`src/rtl/alu_crypto_arbiter.sv`:
```
// Round-robin arbiter sharing one encrypting 8-bit ALU between NUM_REQ valid/ready requesters.
// Optional build macro ALU_ARB_KEY_ROTATE_EN: rotate the key left by one bit on every response handshake.

module alu_8bit_crypto (
   input  logic [7:0] a,
   input  logic [7:0] b,
   input  logic [3:0] op,
   input  logic [7:0] key,
   output logic [7:0] result_enc
);

   logic [7:0] result;
   logic [7:0] mixed;

   always_comb begin
      result = '0;
      case (op)
         4'h0:    result = a + b;
         4'h1:    result = a - b;
         4'h2:    result = a & b;
         4'h3:    result = a | b;
         4'h4:    result = a ^ b;
         4'h5:    result = ~a;
         4'h6:    result = a << 1;
         4'h7:    result = a >> 1;
         4'h8:    result = {a[6:0], a[7]};
         4'h9:    result = {a[0], a[7:1]};
         4'hA:    result = a + 8'd1;
         4'hB:    result = a - 8'd1;
         4'hC:    result = a * b;
         4'hD:    result = ~(a & b);
         4'hE:    result = ~(a | b);
         default: result = b;
      endcase
   end

   // Whiten with the key, then rotate left by the key's low three bits.
   assign mixed      = result ^ key;
   assign result_enc = (mixed << key[2:0]) | (mixed >> (4'd8 - {1'b0, key[2:0]}));

endmodule

// state | meaning
// IDLE  | waiting for a request; grants and latches operands combinationally this cycle
// EXEC  | ALU evaluates latched operands with the current key; result registered
// RESP  | rsp_valid held with data/id until the consumer accepts
module alu_crypto_arbiter #(
   parameter int         NUM_REQ  = 4,
   parameter int         ID_W     = 2,
   parameter logic [7:0] KEY_INIT = 8'hA0
) (
   input  logic                 clk,
   input  logic                 rst,
   input  logic [NUM_REQ-1:0]   req_valid,
   output logic [NUM_REQ-1:0]   req_ready,
   input  logic [NUM_REQ*8-1:0] req_a,
   input  logic [NUM_REQ*8-1:0] req_b,
   input  logic [NUM_REQ*4-1:0] req_op,
   input  logic                 key_wr,
   input  logic [7:0]           key_wdata,
   output logic                 rsp_valid,
   input  logic                 rsp_ready,
   output logic [7:0]           rsp_data,
   output logic [ID_W-1:0]      rsp_id,
   output logic                 busy
);

   typedef enum logic [1:0] {IDLE, EXEC, RESP} state_t;

   state_t            state;
   logic [ID_W-1:0]   ptr;
   logic [ID_W-1:0]   lat_id;
   logic [7:0]        lat_a;
   logic [7:0]        lat_b;
   logic [3:0]        lat_op;
   logic [7:0]        key;
   logic [7:0]        key_next;
   logic [7:0]        alu_enc;

   logic [7:0]        a_arr  [NUM_REQ];
   logic [7:0]        b_arr  [NUM_REQ];
   logic [3:0]        op_arr [NUM_REQ];

   logic              grant_found;
   logic [ID_W-1:0]   grant_idx;
   logic [NUM_REQ-1:0] grant_oh;

   for (genvar gi = 0; gi < NUM_REQ; gi++) begin : g_unpack
      assign a_arr[gi]  = req_a[8*gi +: 8];
      assign b_arr[gi]  = req_b[8*gi +: 8];
      assign op_arr[gi] = req_op[4*gi +: 4];
   end

   // First valid requester searching upward from ptr+1, wrapping at NUM_REQ.
   always_comb begin
      int              idx;
      logic [ID_W-1:0] idx_s;
      grant_found = 1'b0;
      grant_idx   = '0;
      grant_oh    = '0;
      idx         = 0;
      idx_s       = '0;
      for (int i = 1; i <= NUM_REQ; i++) begin
         idx   = (int'(ptr) + i) % NUM_REQ;
         idx_s = ID_W'(idx);
         if (!grant_found && req_valid[idx_s]) begin
            grant_found     = 1'b1;
            grant_idx       = idx_s;
            grant_oh[idx_s] = 1'b1;
         end
      end
   end

   assign req_ready = (state == IDLE) ? grant_oh : '0;

   always_comb begin
      key_next = key;
`ifdef ALU_ARB_KEY_ROTATE_EN
      if (rsp_valid && rsp_ready)
         key_next = {key[6:0], key[7]};
`endif
      if (key_wr)
         key_next = key_wdata;
   end

   alu_8bit_crypto u_alu (
      .a          (lat_a),
      .b          (lat_b),
      .op         (lat_op),
      .key        (key),
      .result_enc (alu_enc)
   );

   always_ff @(posedge clk or posedge rst) begin
      if (rst) begin
         state     <= IDLE;
         ptr       <= ID_W'(NUM_REQ - 1);
         lat_id    <= '0;
         lat_a     <= '0;
         lat_b     <= '0;
         lat_op    <= '0;
         key       <= KEY_INIT;
         rsp_valid <= 1'b0;
         rsp_data  <= '0;
         rsp_id    <= '0;
         busy      <= 1'b0;
      end else begin
         key <= key_next;
         case (state)
            IDLE: begin
               if (grant_found) begin
                  lat_a  <= a_arr[grant_idx];
                  lat_b  <= b_arr[grant_idx];
                  lat_op <= op_arr[grant_idx];
                  lat_id <= grant_idx;
                  busy   <= 1'b1;
                  state  <= EXEC;
               end
            end
            EXEC: begin
               rsp_data  <= alu_enc;
               rsp_id    <= lat_id;
               rsp_valid <= 1'b1;
               state     <= RESP;
            end
            RESP: begin
               if (rsp_ready) begin
                  rsp_valid <= 1'b0;
                  ptr       <= rsp_id;
                  busy      <= 1'b0;
                  state     <= IDLE;
               end
            end
            default: state <= IDLE;
         endcase
      end
   end

endmodule

```
`config.mk`:
```
export PLATFORM = ihp-sg13g2
export DESIGN_NAME = alu_crypto_arbiter
export DESIGN_NICKNAME = d
export VERILOG_FILES = /design/src/rtl/alu_crypto_arbiter.sv
export SDC_FILE = /design/constraint.sdc
export NUM_CORES = 1
export LEC_CHECK = 0
export BUFFER_PORTS_ARGS = -buffer_cell sg13g2_buf_2
export CAP_MARGIN = 0
export CORE_MARGIN = 24
export CORE_UTILIZATION = 60
export DETAILED_ROUTE_END_ITERATION = 7
export GPL_TIMING_DRIVEN = 1
export PLACE_DENSITY = 0.83
export SLEW_MARGIN = 20
export SYNTH_ARGS = -nofsm -noshare
export SYNTH_HDL_FRONTEND = slang
export SYNTH_SLANG_ARGS = --single-unit
```
`constraint.sdc`:
```
create_clock -name clk -period 2.5 [get_ports clk]
set_input_delay 0.125 -clock clk [delete_from_list [all_inputs] [get_ports clk]]
set_output_delay 0.125 -clock clk [all_outputs]
set_load 0.01 [all_outputs]
```
* Word level (Yosys, flattened, before mapping)
Cells that the tools add are included.
** Storage, ports and cells
- Output and inout port bits :: 16
- Bits in registers :: 46
- Word-level logic and storage cells :: 127
** Operators by class
- Shifts and indexed selects :: 2
- $mul :: 1
- Equality and inequality tests :: 18
- Reduce and logical (&&, ||, !) cells :: 19
- Mux-type cells :: 46
- $lt $le $gt $ge :: 9
- Add/subtract/negate cells :: 9
- Bitwise operators :: 12
** Operators with widths (number)
- one-hot mux 8 bit (15 select lines) :: 1
- binary-select mux 8 bit (select 2 bit) :: 2
- 2-to-1 mux 8 bit :: 4
- == test 4 bit (second input constant) :: 7
- 2-to-1 mux 4 bit :: 7
- inverter 8 bit :: 3
- == test 4 x 3 -> 1 bit (second input constant) :: 4
- bitwise OR 8 bit :: 2
- XOR 8 bit :: 2
- 2-to-1 mux 1 bit :: 14
- < comparator 2 x 3 -> 1 bit (second input constant) :: 4
- 2-to-1 mux 2 bit :: 6
- bitwise OR 4 bit :: 3
- adder 8 x 1 -> 8 bit (second input constant) :: 1
- adder 8 bit :: 1
- bitwise AND 8 bit :: 1
- binary-select mux 1 bit (select 2 bit) :: 4
- binary-select mux 4 bit (select 2 bit) :: 1
- demux 1 bit (select 2 bit) :: 4
- == test 4 x 2 -> 1 bit (second input constant) :: 2
- >= comparator 2 x 1 -> 1 bit (second input constant) :: 4
- multiplier 8 x 8 -> 8 bit :: 1
- AND reduction 2 bit :: 4
- left shift 8 x 3 -> 8 bit :: 1
- 20 further kinds :: 33

* Logic depth before layout (Yosys ltp)
Gate-level depths: netlist (run 1).
- Word-level depth :: 17
- Gate-level depth with buffers :: 18

* Hierarchy
Synthesis (run 1) repeated with hierarchy kept, for this count alone.
** Second synthesis, totals
- Cells, all modules :: 1030
- Area, all modules :: 12492.7 um2
** By module, submodules not included
- alu_crypto_arbiter :: times used 1, cells an instance 424, area each 6393.9 um2
- alu_8bit_crypto :: times used 1, cells an instance 606, area each 6098.8 um2

* Worst setup path before layout (run 1)
No wires, ideal clock.
- Path kind :: reg-to-reg
- Start point :: register lat_op[0]
- End point :: register rsp_data[3]
- Arrival time :: 2178 ps
- Setup time :: 138 ps
- Cell stages (with the launch flop) :: 17
- Period minus slack after synthesis :: 2316 ps
- Path buffers :: 3
- Path slack :: 184 ps
- Data required time :: 2362 ps
- Cells stage by stage :: dfrbpq_1 > buf_8 > nor2b_2 > buf_8 > a22oi_1 > nand2b_2 > and4_1 > buf_4 > or4_1 > a221oi_1 > nor3_2 > or3_2 > and3_1 > nor4_2 > xor2_1 > o21ai_1 > a221oi_1
** On the way
- Cells in the longest elaborated chain, start to end :: 5
** Ends and longest elaborated chain
- from (decl) :: line 75 : logic [3:0] lat_op;
- from (signal assigned) :: line 154 : lat_op <= op_arr[grant_idx];
- == test 4 bit (tied with other cells) :: line 17 : case (op)
- one-hot mux 8 bit (15 select lines) * :: line 17
- XOR 8 bit * :: line 38 : assign mixed = result ^ key;
- right shift 8 x 4 -> 8 bit or left shift 8 x 3 -> 8 bit (tied branches) :: line 39 : assign result_enc = (mixed << key[2:0]) | (mixed >> (4'd8 - {1'b0, key[2:0]}));
- bitwise OR 8 bit * :: line 39
- to (signal assigned) :: line 161 : rsp_data <= alu_enc;
- to (decl) :: line 63 : output logic [7:0] rsp_data,
Mark *: on every way between the ends. The rest lies on a longest branch, timed or not.
A chain may end at the register's enable or synchronous reset.

* Final worst setup path (run 1)
- Start point :: register lat_b[3]
- End point :: register rsp_data[6]
** On the way
- Cells in the longest elaborated chain, start to end :: 6
** Ends and longest elaborated chain
- from (decl) :: line 74 : logic [7:0] lat_b;
- from (signal assigned) :: line 153 : lat_b <= b_arr[grant_idx];
- branches (longest 2 deep; another with multiplier 8 x 8 -> 8 bit)
- one-hot mux 8 bit (15 select lines) * :: line 17
- XOR 8 bit * :: line 38
- right shift 8 x 4 -> 8 bit or left shift 8 x 3 -> 8 bit (tied branches) :: line 39
- bitwise OR 8 bit * :: line 39
Every way passes the cells marked *.

==> key figures, run 1 <==
Routing
  • Routed length per placed instance: between 20 and 30 um
  • Vias per inst: 6.76
  • Drt pass-1 iters: 5
  • Antenna-violating nets left: 0
  • Via count: 7676
  • Drt total wl: 30.2 mm
  • DRC Markers: 0
  • DR iter-0 viols: 585

Worst hold path
  • Hold WC Path Type: in -> reg

Floorplanning
  • Chip Height: 186 um
  • Starting Density: 62.7%
  • Row cnt: 35
  • Die area: approximately 35000 um^2
  • Core area: approximately 18000 um^2
  • Die outline width: between 150 and 200 um
  • Tap cells: 0
  • Total I/O pin count: 112

Clock tree
  • Clk sink count: 46
  • CTS tree: built
  • Clock Tree Buf Depth: 2
  • H-tree levels: 3
  • CTS buffer count: 9
  • Root Buffer: buf_4
  • Worst-path clk slew: 0.05 ns
  • Worst-skew pair later-pin latency: 0.23 ns

Yosys
  • Post-synth top flop: dfrbpq_1
  • Synth warnings: 1
  • Unique masters post-synth: 39
  • Seq/Total Area, Yosys: between 10% and 20%
  • Top-count cell post-synth: nand2_1
  • Cells after synthesis: 912
  • Top cell type's share of synthesized area: 19.7%
  • Cell area after synthesis: ~11000 um^2
  • Synth Area per Inst: 12.5 um^2
  • Commonest cells in the netlist: 115 x nand2_1, 98 x o21ai_1, 77 x nor2_1, 64 x buf_1, 61 x a21oi_1
  • #FFs+latches synth: 46
  • Syn Nets: 1008
  • Synth area leader: dfrbpq_1
  • Synth top area cells: dfrbpq_1 20%, o21ai_1 7.8%, nand2_1 7.3%, mux4_1 6.7%, xnor2_1 5.5%

Final layout
  • Layout Area Growth over Synthesis: 17.2%
  • Share of layout cells above drive strength 1: 19.6%
  • Nets@finish: 1231
  • Final Core Density: 73.5%
  • Final Non-Filler Cells: 1135
  • Ant. Diodes: 0

Global routing
  • Pin count of the biggest net entering global routing: 9
  • Antenna violations before repair: 0
  • Total grt overflow: 0
  • Vias in the first global route: approximately 7000
  • First-pass GRT wire length: 44.1 mm
  • Total track usage: between 10% and 20%

Timing
  • Final worst slack: between 0.006 and 0.007 ns
  • Relative slew slack: 71.2%
  • Final Max Tran Viols: 0
  • Setup Skew: 0.00387 ns
  • Peak Freq: 0.401 GHz
  • Pins over their fanout limit: 0
  • Slew @ Worst Pin: 0.722 ns
  • Post-route minimum period: about 2.5 ns
  • RSZ-0062 raised after global routing: yes
  • Hold Violations, Final: 0
  • Final period util: 99.7%
  • Endpoints failing setup: 0

Critical path
  • WP data required: 2.62 ns
  • CP max FO: 7
  • CP Capture Type: flop
  • Startpoint types: flop
  • WS Path Type: reg -> reg
  • CP arrival: 2.61 ns

Outcome
  • Status: complete, no violations

Place
  • Placed wire-length estimate: 23.4 mm
  • Final RePlAce weighted congestion: 0.573
  • Placed cell count: 1067
  • I/O Buffers: ~110
  • Place WS: -0.0419 ns

Run
  • Max Cap Viol: 0
layer usage:
| layer | GRT usage [%] | up-vias | wire, um |
|---|---|---|---|
| Metal5 | 0 | - | 139 |
| Metal4 | 0.287 | 19 | 2950 |
| Metal3 | 17.6 | 500 | 13100 |
| Metal2 | 26.8 | 3431 | 14000 |
| Metal1 | - | 3726 | - |
worst max-delay path, stage by stage, from the launching register on:
cell	delay (ns)
dfrbpq_2	0.24
buf_8	0.10
nor4_2	0.17
nand3_1	0.22
xnor2_1	0.16
a221oi_1	0.15
buf_2	0.12
xnor2_1	0.14
nand2_1	0.08
or4_1	0.23
a21o_2	0.18
nand3_1	0.05
mux2_1	0.10
and4_1	0.21
buf_1	0.10
o21ai_1	0.06
nand3_1	0.07
cells in the final DEF, fill, tap and decap left out, types with 25 or more instances in the layout:
| cell | count |
|---|---|
| a22oi_1 | 33 |
| inv_1 | 31 |
| dfrbpq_1 | 35 |
| nor2_1 | 75 |
| a21oi_1 | 55 |
| o21ai_1 | 98 |
| nand2_1 | 107 |
| nand3_1 | 40 |
| a221oi_1 | 25 |
| buf_1 | 153 |
| xnor2_1 | 43 |
| buf_2 | 146 |
| mux2_1 | 27 |
flip-flops by register name, indices dropped and copies added, names as in the netlist:
register	cells
key	8
lat_a	8
lat_b	8
rsp_data	8
lat_op	4
lat_id	2
ptr	2
rsp_id	2
state	2
busy	1
rsp_valid	1
worst paths after layout:
| check | startpoint | end | slack [ns] | cells after the start |
|---|---|---|---|---|
| max | lat_b[3]$_DFFE_PP0P_ | rsp_data[6]$_DFFE_PP0P_ | 0.007 | 16 |
| min | key_wdata[7] | key[7]$_DFFE_PP1P_ | 0.03 | 2 |
| max reg2reg | lat_b[3]$_DFFE_PP0P_ | rsp_data[6]$_DFFE_PP0P_ | 0.007 | 16 |
| min reg2reg | rsp_data[2]$_DFFE_PP0P_ | rsp_data[2]$_DFFE_PP0P_ | 0.29 | 2 |
| max in group asynchronous | rst | lat_b[4]$_DFFE_PP0P_ | 1.79 | 4 |
| min in group asynchronous | rst | ptr[0]$_DFFE_PP1P_ | 0.19 | 2 |
cells by family (layout without fill, tap and decap cells):
family / Yosys count / after routing / synth area share [%]
xor gates and xnor gates: 57 / 57 / 7.24
muxes: 47 / 47 / 10.9
buffers and inverters: 125 / 348 / 9.79
and+or+nand+nor: 399 / 399 / 31.0
DFF: 46 / 46 / 19.7
AOI/OAI and AO/OA: 238 / 238 / 21.3
metrics by stage:
stage | TNS [ns] | hold WS [ns] | area [um^2]
2_1_floorplan | 0 | 0.202 | 11400
3_3_place_gp | 0 | 0.268 | 12600
3_5_place_dp | -0.0818 | 0.265 | 12600
4_1_cts | -0.00356 | 0.0122 | 12700
5_1_grt | -1.22 | 0.00539 | 13400
6_report | 0 | 0.0281 | 13400
area by class of cell:
| cell class | count | area (um^2) |
|---|---|---|
| multi-input cells | 741 | 8210 |
| clock inverters | 2 | 10.9 |
| inverters | 29 | 158 |
| clock buffers | 9 | 131 |
| flip-flops and latches | 46 | 2270 |
| repair buffers | 308 | 2620 |
| fillers | 899 | 4820 |
repair_timing:
| action | CTS | global route |
|---|---|---|
| setup buffers | 2 | 54 |
| setup endpoints to repair | 4 | 8 |
| hold endpoints to repair | 0 | 1 |
| pin swaps | 1 | 64 |
| resized for setup | 1 | 63 |
| hold buffers | 0 | 1 |
Power of run 1 is left out: the tool's default activity adds up to more than one toggle a clock period on the data nets, which glitch-free logic cannot reach.
==> inputs of run 2 (changes only) <==
--- a/config.mk
+++ b/config.mk
@@ -5,10 +5,11 @@
 export SDC_FILE = /design/constraint.sdc
 export NUM_CORES = 1
 export LEC_CHECK = 0
+export ABC_AREA = 1
 export BUFFER_PORTS_ARGS = -buffer_cell sg13g2_buf_2
 export CAP_MARGIN = 0
 export CORE_MARGIN = 24
-export CORE_UTILIZATION = 60
+export CORE_UTILIZATION = 59
 export DETAILED_ROUTE_END_ITERATION = 7
 export GPL_TIMING_DRIVEN = 1
 export PLACE_DENSITY = 0.83
==> key figures, run 2 <==
Floorplanning
  • Total I/O pin count: 112
  • Core area: 16000 um^2
  • Starting Density: approximately three fifths
  • Die outline width: 177 um
  • Die area: 31400 um^2
  • Tap cells: 0
  • Chip Height: approximately 180 um
  • Row cnt: 33

Routing
  • DRC Markers: 0
  • Drt pass-1 iters: 4
  • DR iter-0 viols: 357
  • WL Metal4: 1.42 mm
  • Vias per inst: around 6
  • Antenna-violating nets left: 0
  • Routed length per placed instance: approximately 22 um
  • Drt total wl: 22.7 mm
  • Metal2 Wirelength: between 10 and 15 mm
  • WL Metal3: roughly 10 mm
  • Via count: between 6000 and 7000

Global routing
  • Total grt overflow: 0
  • Vias in the first global route: 5923
  • Antenna violations before repair: 0
  • First-pass GRT wire length: 36.1 mm
  • Total track usage: 9.78%
  • Pin count of the biggest net entering global routing: 9

Timing
  • Hold Violations, Final: 0
  • Relative slew slack: between 80 and 90%
  • RSZ-0062 raised after global routing: no
  • Pins over their fanout limit: 0
  • Slew @ Worst Pin: 0.414 ns
  • Post-route minimum period: 2.29 ns
  • Final Max Tran Viols: 0
  • Setup tns final: 0 ns
  • Peak Freq: 0.437 GHz
  • Endpoints failing setup: 0
  • Setup Skew: 0.00920 ns
  • Final period util: 91.5%

Final layout
  • Fill count: 908
  • Most frequent cells in the layout: 139 x nand2_1, 115 x buf_2, 108 x inv_1
  • Share of layout cells above drive strength 1: 18.8%
  • Multi-input gate area: between 6000 and 7000 um^2
  • FF+latch area: 2260 um^2
  • Most common cell after layout, fill and taps aside: nand2_1
  • Layout Area Growth over Synthesis: 11.6%
  • Ant. Diodes: 0
  • Nets@finish: 1136

Run
  • Max Cap Viol: 0

Clock tree
  • Clk sink count: 46
  • Clock Tree Buf Depth: 2
  • CTS buffer count: 9
  • H-tree levels: 3
  • Worst-path clk slew: roughly 0.05 ns
  • CTS tree: built
  • Worst-skew pair later-pin latency: 0.24 ns
  • Root Buffer: buf_4

Worst hold path
  • Hold path cells: 2
  • Hold WC Path Type: in -> reg

Place
  • I/O Buffers: 111
  • Placed wire-length estimate: 18.8 mm
  • Final RePlAce weighted congestion: around 0.54

Outcome
  • Status: complete, no violations

Critical path
  • WP data required: about 2.6 ns
  • CP max FO: 8
  • WS Path Type: reg -> reg
  • R2r worst-path depth: 26
  • CP arrival: 2.41 ns
  • Startpoint types: flop
  • CP Capture Type: flop

Yosys
  • Cells after synthesis: 892
  • Synth Area per Inst: between 10 and 15 um^2
  • #FFs+latches synth: 46
  • Top cell type's share of synthesized area: 22.9%
  • Unique masters post-synth: 34
  • Synth top area cells: dfrbpq_1 23%, nand2_1 10%, nand3_1 7.5%, o21ai_1 7.5%, a21oi_1 7.0%
  • Post-synth top flop: dfrbpq_1
  • Cell area after synthesis: a little under 10000 um^2
  • Synth area leader: dfrbpq_1
  • Commonest cells in the netlist: 139 x nand2_1, 106 x inv_1, 88 x nor2_1, 81 x nand3_1, 81 x o21ai_1
  • Synth warnings: 1
  • Top-count cell post-synth: nand2_1
  • Seq/Total Area, Yosys: 22.9%
  • Syn Nets: ~990
==> run 2: cell count changes after synthesis, sizes merged, moves of 22 or more <==
cell,before,now
buf,96,44
nand3,40,81
mux2,27,3
nand2b,23,51
nand2,118,179
inv,29,109
a221oi,25,3
==> run 2: worst max-delay path: stages, from the launching register on <==
cell and delay [ns]:
dfrbpq_1 0.29, buf_1 0.17, xor2_1 0.15, nand3_1 0.12
nand2_2 0.07, nand2_2 0.07, a21oi_2 0.10, nand2_2 0.07
nand3_1 0.08, nand2_2 0.09, nand2_2 0.04, nand2_2 0.06
nand2_2 0.04, nand2_2 0.05, nand2_2 0.04, nand2_1 0.05
nand2_1 0.04, nand2_1 0.06, a21oi_2 0.10, nand2_1 0.09
nand2_2 0.04, nand2_2 0.06, nor2_2 0.07, nor2b_1 0.05
o21ai_1 0.08, nand2_1 0.06, nand2_1 0.03
==> run 2: repair_timing <==
item                                    4_1_cts  5_1_grt
hold endpoints to repair                      0        2
endpoints found under the setup margin        0        9
setup buffers                                 0       12
hold buffers                                  0        2
resized for setup                             0        5
==> run 2: per-layer routing <==
layer	up-vias	global-route usage [%]	part of all wire (%)
Metal5	-	0	0.37
Metal4	14	0.116	6.3
Metal3	244	15.7	44
Metal2	2688	24.3	49
Metal1	3214	-	-
==> run 2: logic make-up (layout without fill, tap and decap cells) <==
family | count (synthesis) | after routing | synth area share [%]
flops | 46 | 46 | 22.9
buf+inv | 153 | 301 | 12.0
simple gates | 457 | 457 | 39.5
compound gates | 190 | 190 | 18.7
xor+xnor | 43 | 43 | 6.35
mux | 3 | 3 | 0.553
==> run 2: final cells by class <==
cell class,instances,area share (%)
clock buffer,9,1.19
clock inverter,2,0.0992
inverter,109,5.46
multi-input combinational,693,58.4
sequential,46,20.6
timing repair buffer,181,14.3
==> run 2: final timing paths <==
check | from | to | slack [ns]
setup reg to reg | lat_b[1]$_DFFE_PP0P_ | rsp_data[7]$_DFFE_PP0P_ | 0.21
max in group asynchronous | rst | lat_b[4]$_DFFE_PP0P_ | 1.54
min in group asynchronous | rst | key[7]$_DFFE_PP1P_ | 0.24
hold reg to reg | rsp_data[7]$_DFFE_PP0P_ | rsp_data[7]$_DFFE_PP0P_ | 0.30
hold / removal | rsp_ready | state[1]$_DFFE_PP0P_ | 0.04
setup / recovery | lat_b[1]$_DFFE_PP0P_ | rsp_data[7]$_DFFE_PP0P_ | 0.21
==> run 2: per-stage QoR <==
| step | worst slack (ns) | instance area [um^2] | cells | utilization, % | hold WS, ns |
|---|---|---|---|---|---|
| after floorplan | 0.542 | 9840 | 892 | - | 0.202 |
| after global placement | 0.280 | 10700 | 1015 | 66.6 | 0.266 |
| after detailed placement | 0.235 | 10700 | 1015 | 66.6 | 0.266 |
| after CTS | 0.187 | 10800 | 1026 | 67.5 | 0.00575 |
| after global routing | 0.00419 | 11000 | 1040 | 68.4 | 0.0126 |
| final | 0.212 | 11000 | 1040 | 68.4 | 0.0395 |
Power of run 2 is left out for the same reason.
==> inputs of run 3 (changes only) <==
--- a/config.mk
+++ b/config.mk
@@ -9,10 +9,11 @@
 export BUFFER_PORTS_ARGS = -buffer_cell sg13g2_buf_2
 export CAP_MARGIN = 0
 export CORE_MARGIN = 24
-export CORE_UTILIZATION = 59
+export CORE_UTILIZATION = 60
+export CTS_BUF_LIST = sg13g2_buf_4
 export DETAILED_ROUTE_END_ITERATION = 7
 export GPL_TIMING_DRIVEN = 1
-export PLACE_DENSITY = 0.83
+export PLACE_DENSITY = 0.84
 export SLEW_MARGIN = 20
 export SYNTH_ARGS = -nofsm -noshare
 export SYNTH_HDL_FRONTEND = slang
==> key figures, run 3 (synthesis gave the netlist of run 2 again) <==
Global routing
  • First-pass GRT wire length: 36.0 mm
  • Antenna violations before repair: 0
  • Total grt overflow: 0
  • Pin count of the biggest net entering global routing: 9
  • Total track usage: 9.85%
  • Vias in the first global route: 5902

Routing
  • Antenna-violating nets left: 0
  • DR iter-0 viols: 296
  • DRC Markers: 0
  • WL Metal4: 983 um
  • Routed length per placed instance: 22.0 um
  • Vias per inst: 5.81
  • Drt total wl: 22.9 mm
  • Metal2 Wirelength: 11.2 mm
  • Top sig layer: Metal5
  • WL Metal3: 10.7 mm
  • Via count: around 6100
  • Drt pass-1 iters: 4

Critical path
  • Worst r2r src: lat_b[3]$_DFFE_PP0P_
  • Crit path launch: lat_b[3]$_DFFE_PP0P_
  • CP arrival: 2.41 ns
  • Critical path destination: rsp_data[5]$_DFFE_PP0P_
  • Reg-to-Reg End: rsp_data[5]$_DFFE_PP0P_
  • Slowest stage delay, CP: ~0.22 ns
  • Cell count along the critical path: 23
  • Crit-path cells: buf_2 -> nand2_2 -> xor2_1 -> nand2_2 -> nand3_1 -> nand2_1 -> nand2b_2 -> nand3_1 -> nand3_1 -> nand2_1 -> nand2_2 -> nand3_1 -> nand2_2 -> nand2_2 -> nand3_1 -> nand2_2 -> xnor2_1 -> nand2_2 -> nand2_1 -> nand2_1 -> nand2_2 -> nand2_1 -> a21oi_2
  • Slowest stage cell, crit path: dfrbpq_2
  • Top delay family on crit path: simple AND/OR/NAND/NOR gates
  • Buf+Inv Stages, Crit Path: 1
  • Startpoint types: flop
  • CP Capture Type: flop
  • WP data required: 2.61 ns
  • WS Path Type: reg -> reg
  • CP max FO: 6
  • Most frequent CP cell: nand2_2
  • Reg2reg setup slack: ~0.20 ns
  • R2r worst-path depth: 23

Final layout
  • Most frequent cells in the layout: 135 x nand2_1, 120 x buf_2, 108 x inv_1
  • Ant. Diodes: 0
  • Final Non-Filler Cells: 1043
  • FF+latch area: approximately 2300 um^2
  • Layout Area Growth over Synthesis: 11.7%
  • Multi-input gate area: approximately 6400 um^2
  • Nets@finish: between 1000 and 1500
  • Most common cell after layout, fill and taps aside: nand2_1
  • Design Area, Final: 11000 um^2
  • Share of layout cells above drive strength 1: around a fifth
  • Fill count: 900

Clock tree
  • CTS tree: built
  • CTS buffer count: 9
  • Worst-path clk slew: 0.05 ns
  • Clock Tree Buf Depth: 2
  • Clk sink count: 46
  • Worst-skew pair later-pin latency: 0.23 ns
  • Root Buffer: buf_4
  • H-tree levels: 3

Floorplanning
  • Row cnt: 33
  • Tap cells: 0
  • Die area: 31000 um^2
  • Core area: 15900 um^2
  • Total I/O pin count: 112
  • Die outline width: roughly 180 um
  • Chip Height: around 180 um
  • Starting Density: 61.8%

Run
  • Max Cap Viol: 0

Place
  • Place WS: 0.103 ns
  • Final RePlAce weighted congestion: 0.573
  • Placed cell count: approximately 1000
  • Dpl cell area: 10700 um^2
  • Placed wire-length estimate: ~19 mm
  • I/O Buffers: 111

Timing
  • Pins over their fanout limit: 0
  • Endpoints failing setup: 0
  • Peak Freq: 0.435 GHz
  • Hold Violations, Final: 0
  • Setup Skew: 0.00534 ns
  • Slew @ Worst Pin: 0.377 ns
  • Final period util: 92.0%
  • Final Max Tran Viols: 0
  • Final worst slack: about 0.2 ns
  • Relative slew slack: 85.0%
  • Post-route minimum period: 2.30 ns

Worst hold path
  • Hold WC Path Type: in -> reg
  • Hold path cells: 2

Outcome
  • Status: complete, no violations
==> run 3: cell types whose count changed in the layout (fill, tap and decap cells not counted) <==
| cell | before | now |
|---|---|---|
| dlygate4sd3_1 | 2 | 0 |
| nand2_2 | 40 | 44 |
| nor2_1 | 87 | 88 |
| buf_1 | 62 | 64 |
| buf_4 | 10 | 9 |
| buf_8 | 1 | 0 |
| nor2_2 | 13 | 12 |
| dfrbpq_1 | 43 | 37 |
| nand2_1 | 139 | 135 |
| dfrbpq_2 | 3 | 9 |
| buf_2 | 115 | 120 |
==> run 3: through the flow <==
stage	utilization [%]	hold WS [ns]	setup TNS [ns]
floorplan	-	0.202	0
global placement	67.0	0.263	0
detailed placement	67.0	0.266	0
CTS	67.9	0.0126	0
global route	69.0	0.00655	-0.0138
finish	69.0	0.0286	0
==> run 3: cell type report <==
class                      instances  area share [%]
inverter                         109            5.45
timing repair buffer             184            14.1
clock buffer                       9            1.19
sequential                        46            20.7
multi-input combinational        693            58.5
clock inverter                     2          0.0991
==> run 3: worst register-to-register path: stages, from the launching register on <==
cell and delay, ns:
dfrbpq_2 0.22, buf_2 0.13, nand2_2 0.10, xor2_1 0.13, nand2_2 0.05, nand3_1 0.12
nand2_1 0.08, nand2b_2 0.06, nand3_1 0.06, nand3_1 0.13, nand2_1 0.08, nand2_2 0.06
nand3_1 0.07, nand2_2 0.06, nand2_2 0.05, nand3_1 0.17, nand2_2 0.06, xnor2_1 0.16
nand2_2 0.08, nand2_1 0.06, nand2_1 0.07, nand2_2 0.05, nand2_1 0.06, a21oi_2 0.07
==> run 3: repair_timing <==
item	in CTS	in global routing
endpoints found under the setup margin	0	8
setup buffers	0	18
hold buffers	0	0
resized for setup	0	18
==> run 3: worst min path at each step <==
stage	end	from	slack, ns
detailed placement	key[7]$_DFFE_PP1P_	key_wdata[7]	0.27
CTS	key[7]$_DFFE_PP1P_	key_wdata[7]	0.01
floorplan	key[5]$_DFFE_PP1P_	key_wdata[5]	0.20
finish	key[7]$_DFFE_PP1P_	key_wdata[7]	0.03
global placement	key[5]$_DFFE_PP1P_	key_wdata[5]	0.26
global route	key[7]$_DFFE_PP1P_	key_wdata[7]	0.007
==> run 3: routing by layer <==
layer	vias up	GRT usage (%)
Metal5	-	0
Metal4	2	0.0873
Metal3	185	16.6
Metal2	2644	23.5
Metal1	3228	-
Power of run 3 is left out for the same reason.
